[src/rtl/llc_mem_req_queue.sv]
// rtl/llc_mem_req_queue.sv - LLC memory request FIFO with read cap, response skid and drain handshake
module llc_mem_req_queue #(
  parameter int DEPTH           = 4,
  parameter int ADDR_W          = 32,
  parameter int LINE_W          = 128,
  parameter int MAX_OUTSTANDING = 4
) (
  input  logic              clk,
  input  logic              rst,
  input  logic              core_req_valid,
  output logic              core_req_ready,
  input  logic              core_req_hwrite,
  input  logic [2:0]        core_req_hsize,
  input  logic [1:0]        core_req_hprot,
  input  logic [ADDR_W-1:0] core_req_addr,
  input  logic [LINE_W-1:0] core_req_line,
  output logic              mem_req_valid,
  input  logic              mem_req_ready,
  output logic              mem_req_hwrite,
  output logic [2:0]        mem_req_hsize,
  output logic [1:0]        mem_req_hprot,
  output logic [ADDR_W-1:0] mem_req_addr,
  output logic [LINE_W-1:0] mem_req_line,
  input  logic              mem_rsp_valid,
  output logic              mem_rsp_ready,
  input  logic [LINE_W-1:0] mem_rsp_line,
  output logic              core_rsp_valid,
  input  logic              core_rsp_ready,
  output logic [LINE_W-1:0] core_rsp_line,
  input  logic              drain_req,
  output logic              drain_done,
  output logic [3:0]        outstanding,
  output logic              err_unexpected_rsp
);

  localparam int PTR_W = $clog2(DEPTH);
  localparam int CNT_W = PTR_W + 1;

  typedef struct packed {
    logic              hwrite;
    logic [2:0]        hsize;
    logic [1:0]        hprot;
    logic [ADDR_W-1:0] addr;
    logic [LINE_W-1:0] line;
  } req_t;

  typedef enum logic [1:0] {RUN, DRAIN, DONE} state_t;

  req_t              fifo_q [DEPTH];
  logic [PTR_W-1:0]  wr_ptr_q, wr_ptr_d, rd_ptr_q, rd_ptr_d;
  logic [CNT_W-1:0]  count_q, count_d;
  logic [3:0]        outst_q, outst_d;
  logic              skid_valid_q, skid_valid_d;
  logic [LINE_W-1:0] skid_line_q, skid_line_d;
  logic              err_q, err_d;
  state_t            state_q, state_d;

  logic full, empty, push, pop, rd_issue, rsp_hs;
  req_t head;

  assign full  = (count_q == CNT_W'(DEPTH));
  assign empty = (count_q == '0);
  // Head is zeroed when empty so stale storage never shows on the memory port.
  assign head  = empty ? '0 : fifo_q[rd_ptr_q];

  assign core_req_ready = !full && (state_q == RUN);
  assign mem_req_valid  = !empty && (head.hwrite || (outst_q < 4'(MAX_OUTSTANDING)));
  assign push     = core_req_valid && core_req_ready;
  assign pop      = mem_req_valid && mem_req_ready;
  assign rd_issue = pop && !head.hwrite;

  assign mem_req_hwrite = head.hwrite;
  assign mem_req_hsize  = head.hsize;
  assign mem_req_hprot  = head.hprot;
  assign mem_req_addr   = head.addr;
  assign mem_req_line   = head.line;

  assign mem_rsp_ready      = !skid_valid_q || core_rsp_ready;
  assign rsp_hs             = mem_rsp_valid && mem_rsp_ready;
  assign core_rsp_valid     = skid_valid_q;
  assign core_rsp_line      = skid_line_q;
  assign drain_done         = (state_q == DONE);
  assign outstanding        = outst_q;
  assign err_unexpected_rsp = err_q;

  always_ff @(posedge clk) begin
    if (push) fifo_q[wr_ptr_q] <= {core_req_hwrite, core_req_hsize, core_req_hprot,
                                   core_req_addr, core_req_line};
  end

  always_comb begin
    wr_ptr_d     = wr_ptr_q;
    rd_ptr_d     = rd_ptr_q;
    count_d      = count_q;
    outst_d      = outst_q;
    err_d        = err_q;
    skid_valid_d = skid_valid_q;
    skid_line_d  = skid_line_q;
    if (push) wr_ptr_d = wr_ptr_q + PTR_W'(1);
    if (pop)  rd_ptr_d = rd_ptr_q + PTR_W'(1);
    if (push && !pop) count_d = count_q + CNT_W'(1);
    if (!push && pop) count_d = count_q - CNT_W'(1);
    // Counter saturates at zero; a response with nothing outstanding only flags the error.
    if (rd_issue && !rsp_hs) outst_d = outst_q + 4'd1;
    else if (!rd_issue && rsp_hs && (outst_q != 4'd0)) outst_d = outst_q - 4'd1;
    if (rsp_hs && (outst_q == 4'd0)) err_d = 1'b1;
    if (rsp_hs) begin
      skid_valid_d = 1'b1;
      skid_line_d  = mem_rsp_line;
    end else if (core_rsp_ready) begin
      skid_valid_d = 1'b0;
    end
  end

  always_comb begin
    state_d = state_q;
    unique case (state_q)
      RUN:   if (drain_req) state_d = DRAIN;
      DRAIN: begin
        if (!drain_req) state_d = RUN;
        else if (empty && (outst_q == 4'd0) && !skid_valid_q) state_d = DONE;
      end
      DONE:  if (!drain_req) state_d = RUN;
      default: state_d = RUN;
    endcase
  end

  always_ff @(posedge clk or posedge rst) begin
    if (rst) begin
      wr_ptr_q     <= '0;
      rd_ptr_q     <= '0;
      count_q      <= '0;
      outst_q      <= '0;
      err_q        <= 1'b0;
      skid_valid_q <= 1'b0;
      skid_line_q  <= '0;
      state_q      <= RUN;
    end else begin
      wr_ptr_q     <= wr_ptr_d;
      rd_ptr_q     <= rd_ptr_d;
      count_q      <= count_d;
      outst_q      <= outst_d;
      err_q        <= err_d;
      skid_valid_q <= skid_valid_d;
      skid_line_q  <= skid_line_d;
      state_q      <= state_d;
    end
  end

endmodule

[config.mk]
export PLATFORM = asap7
export DESIGN_NAME = llc_mem_req_queue
export DESIGN_NICKNAME = d
export VERILOG_FILES = /design/src/rtl/llc_mem_req_queue.sv
export SDC_FILE = /design/constraint.sdc
export NUM_CORES = 1
export LEC_CHECK = 0
export BUFFER_PORTS_ARGS = -buffer_cell BUFx2_ASAP7_75t_R
export CAP_MARGIN = 20
export CORE_MARGIN = 2
export CORE_UTILIZATION = 57
export CORNER = TC
export CTS_BUF_LIST = BUFx4_ASAP7_75t_R
export CTS_CLUSTER_DIAMETER = 30
export DETAILED_ROUTE_END_ITERATION = 10
export GPL_ROUTABILITY_DRIVEN = 0
export PLACE_DENSITY = 0.77
export SLEW_MARGIN = 10
export SYNTH_ARGS = -nofsm -noshare
export SYNTH_HDL_FRONTEND = slang
export SYNTH_SLANG_ARGS = --single-unit
[constraint.sdc]
# times in ps, capacitances in fF
create_clock -name clk -period 1160 [get_ports clk]
set_input_delay 232 -clock clk [delete_from_list [all_inputs] [get_ports clk]]
set_output_delay 232 -clock clk [all_outputs]
set_load 5 [all_outputs]
# [Word-level counts from Yosys, hierarchy flattened]
# Memories as Yosys holds them, arrays and structs flattened.
# Cells that the tools add are included.
[classes] add_sub_neg=6 magnitude_cmp=1 reduce_logical=32 eq_ne=6 mux=14
[op_table] op="$mux 166" count=1
[op_table] op="$logic_and 1x1->1" count=14
[op_table] op="$logic_not 1->1" count=8
[op_table] op="$mux 2" count=4
[op_table] op="$mux 4" count=2
[op_table] op="$mux 3" count=2
[op_table] op="$pmux 2 s3" count=1
[op_table] op="$reduce_bool 2->1" count=3
[op_table] op="$add 2x1->2 const B" count=2
[op_table] op="$add 4x1->4 const B" count=1
[op_table] op="$logic_not 4->1" count=1
[op_table] op="$lt 4x3->1 const B" count=1
[op_table] op="$mux 1" count=4
[op_table] op="$ne 2x2->1 const B" count=2
[op_table] op="$reduce_bool 4->1" count=1
[op_table] op="$sub 4x1->4 const B" count=1
[op_table] op="$add 3x1->3 const B" count=1
[op_table] op="$eq 3x3->1 const B" count=1
[op_table] op="$logic_not 3->1" count=1
[op_table] op="$ne 3x3->1 const B" count=1
[op_table] op="$reduce_and 3->1" count=1
[op_table] op="$sub 3x1->3 const B" count=1
[op_table] op="$eq 2x1->1 const B" count=1
[op_table] op="$eq 2x2->1 const B" count=1
[op_table] op="2 further kinds" count=3
[totals] ff_bits=143 ramBits=664 memories=1 input_bits=301 output_inout_bits=304
[memory_table] memory="fifo_q" depth=4 width=166 read_ports=1 rd_clocked_by_memory_dff=0 write_ports=1 line_no="49" rtl="req_t fifo_q [DEPTH];"

# [Depth between registers and ports, before layout]
# Gate-level depths: netlist of the first run.
[logic_depth] word_depth=11 ltp_mapped=10

# [Worst setup path after synthesis of the first run]
# No wires, ideal clock.
[synth_timing] path_kind="in2out" start="input port core_rsp_ready" end="output port mem_rsp_ready" t_required_ps=928.0 cell_stages=2 arrival_ps=282.1 slack_ps=645.9 path_cell_list="OR2x2 -> BUFx2"
[synth_between] elab_chain_cells=1
[synth_lines] item="start, declared" line_no="28" rtl="input logic core_rsp_ready,"
[synth_lines] item="$logic_or 1x1->1" line_no="78" rtl="assign mem_rsp_ready = !skid_valid_q || core_rsp_ready;"
[synth_lines] item="end, declared" line_no="25" rtl="output logic mem_rsp_ready,"
# Every way passes these cells.

# [Worst setup path after layout of the first run]
[layout_timing] start="register rd_ptr_q[0]" end="output port mem_req_hsize[2]"
[layout_between] elab_chain_cells=2
[layout_lines] item="start, declared" line_no="50" rtl="logic [PTR_W-1:0] wr_ptr_q, wr_ptr_d, rd_ptr_q, rd_ptr_d;"
[layout_lines] item="start signal, assigned" line_no="140" rtl="rd_ptr_q <= rd_ptr_d;"
[layout_lines] item="$mem_v2 4x166"
[layout_lines] item="$mux 166" line_no="64" rtl="assign head = empty ? '0 : fifo_q[rd_ptr_q];"
[layout_lines] item="end, declared" line_no="20" rtl="output logic [2:0] mem_req_hsize,"
# Every way passes these cells.

==> results of run 1 <==
==> cell families after synthesis <==
kind of cell	after synthesis
buffers and inverters	787
AND/OR/NAND/NOR	1167
flip-flops	807
XOR/XNOR	6
adder cells (fa/ha/maj)	1
AO/OA/AOI/OAI	1305
other	1
==> through the flow <==
stage	cell area [um^2]	util [%]
floorplan	537	-
global placement	564	61.3
detailed placement	564	61.3
CTS	588	63.8
global route	592	64.3
finish	592	64.3
==> power groups by stage <==
| stage | clock network, W | registers (W) | logic, W |
|---|---|---|---|
| 2_1_floorplan | 0 | 0.00178 | 0.00195 |
| 3_3_place_gp | 0 | 0.00181 | 0.00230 |
| 3_5_place_dp | 0 | 0.00181 | 0.00231 |
| 4_1_cts | 0.000633 | 0.00178 | 0.00232 |
| 5_1_grt | 0.000665 | 0.00180 | 0.00244 |
| 6_report | 0.000628 | 0.00178 | 0.00233 |
==> registers in the layout, summed over array words and instances (netlist names) <==
register	flops
fifo_q	664
core_rsp_line	128
outstanding	4
count_q	3
rd_ptr_q	2
state_q	2
wr_ptr_q	2
core_rsp_valid	1
err_unexpected_rsp	1
==> cells in the mapped netlist, types with 2 or more instances <==
library cell    n  area [um^2]
BUFx2         193         14.1
BUFx3          55         4.81
BUFx12f        14         3.67
AND4x1          5        0.510
OA31x2          2        0.437
DFFHQNx1      664          194
BUFx6f         46         6.71
AO21x1        665         58.2
XNOR2x2         5        0.802
OR4x1           3        0.306
AND3x1          6        0.525
NOR3x1          2        0.321
OR2x2         130         11.4
DFFASRHQNx1   143         54.2
NOR2x1        667         58.3
OA211x2       334         39.0
OA21x2        298         30.4
NAND3x1         2        0.321
NAND2x1       339         29.7
OR3x1           3        0.262
INVx1         478         20.9
OAI21x1         2        0.233
AND2x2          7        0.612
==> worst max-delay path, delay by kind of cell, from the launching register on <==
kind	cells	cell delay, ps
AO/OA/AOI/OAI	2	79
flip-flops	1	150
buffers and inverters	4	198
==> path summary, 6_finish.rpt <==
path                             startpoint                 end  slack (ps)  cells past startpoint
worst max register to register  rd_ptr_q[1]      outstanding[1]         560                      8
worst max-delay path            rd_ptr_q[0]    mem_req_hsize[2]         293                      6
worst min register to register   state_q[1]          state_q[0]          66                      1
worst min-delay path             state_q[1]          state_q[0]          66                      1
max in group asynchronous               rst   core_rsp_line[53]         826                      3
min in group asynchronous               rst  core_rsp_line[109]         133                      2
==> cells in the final DEF (no fill, tap or decap), types with 12 or more instances in the layout <==
cell         count
AO21x1         665
BUFx2          604
BUFx3           18
BUFx4          214
BUFx6f          12
DFFASRHQNx1    143
DFFHQNx1       664
INVx1          477
INVx2           22
NAND2x1        339
NOR2x1         667
OA211x2        334
OA21x2         298
OR2x2          130
TIEHIx1        143
==> per-layer routing <==
layer / wire length [um] / vias up
M1: - / 14300
M2: 4240 / 18900
M3: 5370 / 2144
M4: 1710 / 531
M5: 772 / 4
M6: 0 / 0
M7: 0 / -
==> area by class of cell <==
cell class                 instances  area (um^2)  share of cell area, %
sequential                       807          248                   41.9
inverter                         478         21.0                   3.55
clock buffer                     214         21.8                   3.69
multi-input combinational       2479          233                   39.3
timing repair buffer             648         52.4                   8.86
tie                              143         6.25                   1.06
tap                              281         8.19                   1.38
clock inverter                    28         1.74                  0.293
==> impl_results.md, run 1 <==
- Status: finished with violations
- Failing checks: max-slew violations
- Gr ovfl total: 0
- DRT Wirelength: 12.1 mm
- Area grow syn2layout: 11.5%
- Slew headroom: -4.09%
- GR peak layer: M2
- Setup tns final: 0 ps
- GR Layer Usage M3: 22.0%
- Syn Inst Count: 4074
- Via count: 35900
- CP startpoint kind: flip-flop
- Worst min-delay path class: flip-flop to flip-flop
- Number of port buffers: 604
- Final worst path period need: 867 ps
- Die width: 34.5 um
- First-pass DRT Iterations: 4
- Area of the mapped netlist: 531 um^2
- Chip Height: 34.5 um
- Fmax: 1150 MHz
- Switching portion of total power: 37.4%
- Final cell count without fillers: 5078
- CTS Sinks: 807
- Root Driver: BUFx4
- Fillers: 5024
- Total power: 0.00474 W
- Power Density: 8010 nW/um^2
- CP endpoint kind: output port
- Final hold violation count: 0
- DP HPWL: 8.04 mm
- Slowest stage cell, crit path: DFFASRHQNx1
- Io pins: 605
- DR vias/cell: 7.06
- Vias in the first global route: 32000
- Unrepaired setup endpoints after global routing: false
- Die area: 1190 um^2
- Slew @ Worst Pin: 333 ps
- Required time worst endpoint: 928 ps
- P_sw: 0.00177 W
- Final hold slack: 65.5 ps
- Final Max Tran Viols: 21
- Synthesized area per cell: 0.130 um^2
- Post-synthesis adder-cell area fraction: 0.0384%
- Power share of the clock group: 13.3%
- Cts bufs inserted: 142
- Rows: 112
- Clock-pin slew on the worst setup and hold paths: 17 ps
- Max incr delay on CP: 150 ps
- DP Worst Slack: 414 ps
- Largest family of logic cells by synthesized area: compound AO/OA/AOI/OAI gates
- Compound-Gate Fraction of Synth Area: 24.3%
- Worst Path Max Fanout: 90
- CP cell instances: BUFx10 > BUFx24 > BUFx24 > OA211x2 > OA21x2 > BUFx2
- First-pass GRT wire length: 18.0 mm
- Post-synth cell types: 34
- Setup CP Type: flip-flop to output port
- Internal power: 0.00297 W
- Endpoints failing setup: 0
- Synth Register Bits: 807
- Share of cells above drive strength 1: 34.8%
- # hold bufs at CTS: 0
- H-Tree Depth: 4
- Largest net degree at the start of global routing: 165
- Asr flop ratio synth: 17.7%
- Final worst setup slack: 293 ps
- ANT nets after route: 0
- DRC: 0
- Simple-Gate Fraction of Synth Area: 19.3%
- CTS tree: done
- Combinational share of power: 49.2%
- DR WL/cell: 2.38 um
- Worst-skew pair later-pin latency: 121 ps
- CTS-repair resized insts: 0
- Critical path arrival: 635 ps
- Clock Skew: 9.05 ps
- CORE AREA: 921 um^2
- Most common cell on crit path: BUFx24
- Number of nets in the layout: 5001
- Grt M2 use: 24.7%
- Longest Clk Path Bufs: 3
- Max rail drop VDD: 3.16 mV
- Initial Util: 57.6%
- Period utilization: 74.8%
- LEAKAGE: 458 nW
- Flop pwr share: 37.6%
- Sequential area share after synthesis: 46.7%
- Xor-xnor portion of the synthesized cell area: 0.184%
- Gr usage total: 11.8%
- Postcts setup bufs: 0
- 1st-iter DRT viols: 794
- Synth Warn #: 1
- Ys flop type: DFFHQNx1
- GR Util M4: 6.61%
- MaxCap Viol Count: 0
- Placed Cells: 4826
- Ant. Diodes: 0
No activity file was read; power rests on OpenSTA's default activity.
==> inputs of run 2 (changes only) <==
--- a/config.mk
+++ b/config.mk
@@ -8,13 +8,13 @@
 export BUFFER_PORTS_ARGS = -buffer_cell BUFx2_ASAP7_75t_R
 export CAP_MARGIN = 20
 export CORE_MARGIN = 2
-export CORE_UTILIZATION = 57
+export CORE_UTILIZATION = 54
 export CORNER = TC
 export CTS_BUF_LIST = BUFx4_ASAP7_75t_R
 export CTS_CLUSTER_DIAMETER = 30
 export DETAILED_ROUTE_END_ITERATION = 10
 export GPL_ROUTABILITY_DRIVEN = 0
-export PLACE_DENSITY = 0.77
+export PLACE_DENSITY = 0.76
 export SLEW_MARGIN = 10
 export SYNTH_ARGS = -nofsm -noshare
 export SYNTH_HDL_FRONTEND = slang
==> constraint.sdc (replaced) <==
# times in ps, capacitances in fF
create_clock -name clk -period 752 [get_ports clk]
set_input_delay 150.4 -clock clk [delete_from_list [all_inputs] [get_ports clk]]
set_output_delay 150.4 -clock clk [all_outputs]
set_load 5 [all_outputs]
==> run 2 against run 1 <==
Compared with the run above:
- the run now ends clean
- critical endpoint is now mem_req_line[51]
- critical path type unchanged
- clock power up 55%
- combinational power increased by 55%
- final cell count rose by 0.26%
- sequential power grew 54%
- die area up 4.9%
- count of clock-buffer cells in the layout increased by 4
==> impl_results.md, run 2 (synthesis results as in run 1) <==
- Period utilization: 93.8%
- Slew headroom: 1.87%
- CP startpoint kind: flip-flop
- Fillers: 5165
- Worst Path Max Fanout: 96
- Largest register FFs: 664
- Largest net degree at the start of global routing: 139
- CORE AREA: 971 um^2
- Gr ovfl total: 0
- Ant. Diodes: 0
- CTS tree: done
- Max rail drop VDD: 4.37 mV
- LEAKAGE: 452 nW
- CP endpoint kind: output port
- Endpoints failing setup: 0
- RR Endpoint: outstanding[1]
- ANT nets after route: 0
- R2R Setup Slk: 279 ps
- Setup tns final: 0 ps
- DR WL/cell: 2.48 um
- Required time worst endpoint: 602 ps
- Rows: 115
- DRT Wirelength: 12.6 mm
- Worst min-delay path class: primary input to asynchronous set/reset pin
- DRC: 0
- Number of port buffers: 604
- Util after Layout: 60.8%
- DP HPWL: 8.79 mm
- MaxCap Viol Count: 0
- First-pass GRT wire length: 18.9 mm
- Clock Skew: 9.72 ps
- First-pass DRT Iterations: 5
- Final worst setup slack: 46.9 ps
- Setup CP Type: flip-flop to output port
- Number of nets in the layout: 5012
- Slew @ Worst Pin: 314 ps
- Gr usage total: 11.7%
- Cts bufs inserted: 143
- CTS Sinks: 807
- GR peak layer: M2
- Final hold violation count: 0
- Power Density: 12400 nW/um^2
- H-Tree Depth: 4
- Initial Util: 54.7%
- Grt M2 use: 25.0%
- Unrepaired setup endpoints after global routing: false
- Via count: 36600
- Longest Clk Path Bufs: 3
- Fmax: 1420 MHz
- Die area: 1250 um^2
- Most common cell after layout, fill and taps aside: NOR2x1
- Final worst path period need: 705 ps
- Critical path arrival: 555 ps
- GR Layer Usage M3: 21.5%
- Io pins: 605
- Top reg by flops: fifo_q
- Share of cells above drive strength 1: 34.9%
- DR vias/cell: 7.18
- Root Driver: BUFx4
- Worst-skew pair later-pin latency: 121 ps
- DP Worst Slack: 164 ps
- Clock-pin slew on the worst setup and hold paths: 18 ps
- Vias in the first global route: 32800
- Final hold slack: 30.4 ps
- Area grow syn2layout: 11.2%
- Reg-to-reg startpoint: rd_ptr_q[1]
- GR Util M4: 7.12%
- Die width: 35.4 um
- Status: completed
- Reg2reg path depth: 7
- Chip Height: 35.4 um
- 1st-iter DRT viols: 947
- Final Max Tran Viols: 0
- Most frequent cells in the layout: 667 x NOR2x1, 665 x AO21x1, 664 x DFFHQNx1
## run 2: where the power goes
part / switching, W / internal (W) / total, W
clock network: 0.000454 / 0.000518 / 0.000972
logic: 0.00186 / 0.00174 / 0.00360
registers: 0.000443 / 0.00230 / 0.00275
total: 0.00276 / 0.00456 / 0.00732
## run 2: metrics by stage
stage	area (um^2)	cells	power, W
floorplan	537	4216	0.00575
CTS	590	5090	0.00733
finish	590	5091	0.00732
detailed placement	566	4852	0.00638
global placement	566	4852	0.00637
global route	590	5091	0.00758
## run 2: worst max-delay path by stage
stage / endpoint / startpoint / slack (ps)
5_1_grt: mem_req_line[57] / rd_ptr_q[1] / 30
6_report: mem_req_line[51] / rd_ptr_q[0] / 47
3_5_place_dp: mem_req_line[57] / rd_ptr_q[1] / 164
3_3_place_gp: mem_req_line[57] / rd_ptr_q[1] / 176
2_1_floorplan: core_rsp_line[0] / rst / 215
4_1_cts: mem_req_line[57] / rd_ptr_q[1] / 28
## run 2: final cells by class
type	count	area (um^2)	area share [%]
Multi-Input combinational cell	2479	233	39.4
Timing Repair Buffer	658	50.4	8.54
Sequential cell	807	248	42.0
Tie cell	143	6.25	1.06
Tap cell	288	8.40	1.42
Clock inverter	20	1.21	0.205
Clock buffer	218	22.2	3.77
Inverter	478	21.0	3.56
## run 2: per-layer routing
metal | wire (um) | part of all wire, %
M7 | 0 | 0
M3 | 5540 | 44
M5 | 745 | 5.9
M2 | 4440 | 35
M6 | 0 | 0
M4 | 1920 | 15
## run 2: worst max-delay path, cell delays in order, from the launching register on
cell and delay, ps:
DFFASRHQNx1 96, BUFx6f 46, BUFx6f 40, NAND2x1 64, OA211x2 38, OA21x2 24, BUFx2 29
## run 2: timing repair
action                                  in CTS  in global routing
endpoints found under the setup margin       0                 45
gates resized for setup                      0                  1
endpoints found under the hold margin        0                  0
hold buffers                                 0                  0
setup buffers                                0                  1
==> inputs of run 3 (changes only) <==
--- a/config.mk
+++ b/config.mk
@@ -5,16 +5,17 @@
 export SDC_FILE = /design/constraint.sdc
 export NUM_CORES = 1
 export LEC_CHECK = 0
+export ABC_AREA = 1
 export BUFFER_PORTS_ARGS = -buffer_cell BUFx2_ASAP7_75t_R
 export CAP_MARGIN = 20
 export CORE_MARGIN = 2
-export CORE_UTILIZATION = 54
+export CORE_UTILIZATION = 53
 export CORNER = TC
 export CTS_BUF_LIST = BUFx4_ASAP7_75t_R
 export CTS_CLUSTER_DIAMETER = 30
 export DETAILED_ROUTE_END_ITERATION = 10
 export GPL_ROUTABILITY_DRIVEN = 0
-export PLACE_DENSITY = 0.76
+export PLACE_DENSITY = 0.75
 export SLEW_MARGIN = 10
 export SYNTH_ARGS = -nofsm -noshare
 export SYNTH_HDL_FRONTEND = slang
==> run 3 against run 2 <==
Compared with the run above:
- via count is 2.3% lower
- fmax hardly changed
- sequential cell count stayed put
- first-iteration DRC count is 27% lower
- non-clock buffer count is 5 higher
- global-route usage is 0.15 points lower
- clock skew is 1.6 ps lower
- combinational power hardly changed
- count of clock-buffer cells in the layout is 6 lower
- utilization is 0.22 points lower
- critical endpoint is now mem_req_line[82]
- largest power group unchanged
==> impl_results.md, run 3 <==
- Area of the mapped netlist: 513 um^2
- Synth Register Bits: 807
- Final worst path period need: 705 ps
- Share of the synthesized area in the top cell type: 37.8%
- Die area: 1230 um^2
- M3 wire len: 5.31 mm
- Setup CP Type: flip-flop to output port
- DP Worst Slack: 202 ps
- Multi-input gate area: 234 um^2
- CP cell instances: BUFx10 > BUFx24 > AO21x1 > AO21x1 > AOI21x1 > BUFx2
- 1st-iter DRT viols: 690
- Synth top area cells: DFFHQNx1 38%, AO21x1 14%, OA21x2 13%
- MaxCap Viol Count: 0
- CTS-repair resized insts: 0
- Vias in the first global route: 31800
- Longest Clk Path Bufs: 3
- Final worst setup slack: 47.4 ps
- DRC: 0
- Gr usage total: 11.6%
- Worst min-delay path class: primary input to flip-flop
- Syn Inst Count: 3748
- Worst-skew pair later-pin latency: 120 ps
- Fillers: 5012
- Hold path depth: 2
- Reg2reg path depth: 6
- DRT Wirelength: 12.2 mm
- Endpoints failing setup: 0
- LEAKAGE: 445 nW
- Final Max Tran Viols: 0
- Max rail drop VDD: 5.59 mV
- Setup tns final: 0 ps
- Post-synth cell types: 25
- Slew headroom: 20.0%
- Synthesized area per cell: 0.137 um^2
- DP HPWL: 8.35 mm
- Cts bufs inserted: 142
- DR vias/cell: 7.48
- CORE AREA: 956 um^2
- Most frequent cell after synthesis: AO21x1
- Sequential area share after synthesis: 48.3%
- Required time worst endpoint: 602 ps
- DR WL/cell: 2.56 um
- Max incr delay on CP: 96 ps
- Rows: 114
- Most common cell on crit path: AO21x1
- # hold bufs at CTS: 0
- Power Density: 12300 nW/um^2
- Io pins: 605
- FF+latch area: 248 um^2
- CP endpoint kind: output port
- Die width: 35.1 um
- CTS Sinks: 807
- Chip Height: 35.1 um
- Status: completed
- Number of port buffers: 604
- Number of nets in the layout: 4698
- Asr flop ratio synth: 17.7%
- Routed length on M2: 4.40 mm
- Ant. Diodes: 0
- Largest register FFs: 664
- H-Tree Depth: 4
- CP startpoint kind: flip-flop
- Postcts setup bufs: 0
- First-pass GRT wire length: 18.4 mm
- Yosys top cell by area: DFFHQNx1
- Largest net degree at the start of global routing: 187
- ANT nets after route: 0
- Ys flop type: DFFHQNx1
- Clock Skew: 8.08 ps
- Top reg by flops: fifo_q
- Unrepaired setup endpoints after global routing: false
- First-pass DRT Iterations: 4
- Initial Util: 53.6%
- Slew @ Worst Pin: 256 ps
- CTS tree: done
- Period utilization: 93.7%
- Area grow syn2layout: 12.9%
- Clock-pin slew on the worst setup and hold paths: 19 ps
- M4 WL: 1.83 mm
- Root Driver: BUFx4
- Synth Warn #: 1
- Final hold violation count: 0
- Worst Path Max Fanout: 96
- Share of cells above drive strength 1: 35.4%
- Post-synth top cells: 792 x AO21x1, 674 x NAND2x1, 665 x OA21x2
- Fmax: 1420 MHz
- Most frequent cells in the layout: 792 x AO21x1, 674 x NAND2x1, 665 x OA21x2
- Most common cell after layout, fill and taps aside: AO21x1
- Via count: 35700
- Critical path arrival: 554 ps
- Gr ovfl total: 0
- Slowest stage cell, crit path: DFFASRHQNx1
[run 3: layer usage]
metal / track usage (%) / part of all wire, % / vias up
M7: 0 / 0 / -
M6: 0 / 0 / 0
M5: 4.10 / 5.4 / 10
M4: 6.44 / 15 / 494
M3: 20.9 / 43 / 2391
M2: 26.1 / 36 / 19100
M1: - / - / 13700
[run 3: cell type report]
class	instances	area share, %
timing repair buffer	663	9.07
multi-input combinational	2484	40.4
inverter	155	1.19
clock buffer	212	3.74
tie	143	1.08
sequential	807	42.8
clock inverter	25	0.257
tap	286	1.44
[run 3: power breakdown]
part | internal [W] | switching, W | leakage (nW)
Clock | 0.000506 | 0.000456 | 26.6
Combinational | 0.00170 | 0.00188 | 243
Sequential | 0.00220 | 0.000389 | 175
Total | 0.00441 | 0.00272 | 445
[run 3: worst paths after layout]
check                           slack [ps]                 to             start
worst max-delay path                    47   mem_req_line[82]       rd_ptr_q[1]
worst min-delay path                    49  core_rsp_line[97]  mem_rsp_line[97]
worst max register to register         286     fifo_q[2][102]        count_q[0]
worst min register to register          61     outstanding[1]    outstanding[1]
max in group asynchronous              547  core_rsp_line[84]               rst
min in group asynchronous               56  core_rsp_line[35]               rst
[run 3: cells by family after synthesis]
logic type / Yosys count / synth area share, %
other: 1 / 0.00853
AND/OR/NAND/NOR: 834 / 14.4
AO/OA/AOI/OAI: 1641 / 31.0
adder cells (fa/ha/maj): 1 / 0.0398
flip-flops: 807 / 48.3
buffers and inverters: 456 / 6.05
XOR/XNOR: 8 / 0.250
[run 3: per-stage QoR]
step / cells / instance area [um^2] / hold slack (ps) / power (W) / utilization, %
2_1_floorplan: 3890 / 519 / 58.7 / 0.00555 / -
3_3_place_gp: 4533 / 554 / 60.5 / 0.00618 / 57.9
3_5_place_dp: 4533 / 554 / 61.5 / 0.00619 / 57.9
4_1_cts: 4770 / 577 / 35.8 / 0.00713 / 60.3
5_1_grt: 4775 / 579 / 30.1 / 0.00739 / 60.6
6_report: 4775 / 579 / 49.1 / 0.00714 / 60.6
[run 3: worst max-delay path, delay by kind of cell, from the launching register on]
kind                   cells  cell delay [ps]
AO/OA/AOI/OAI              3               90
buffers and inverters      3              146
flip-flops                 1               96
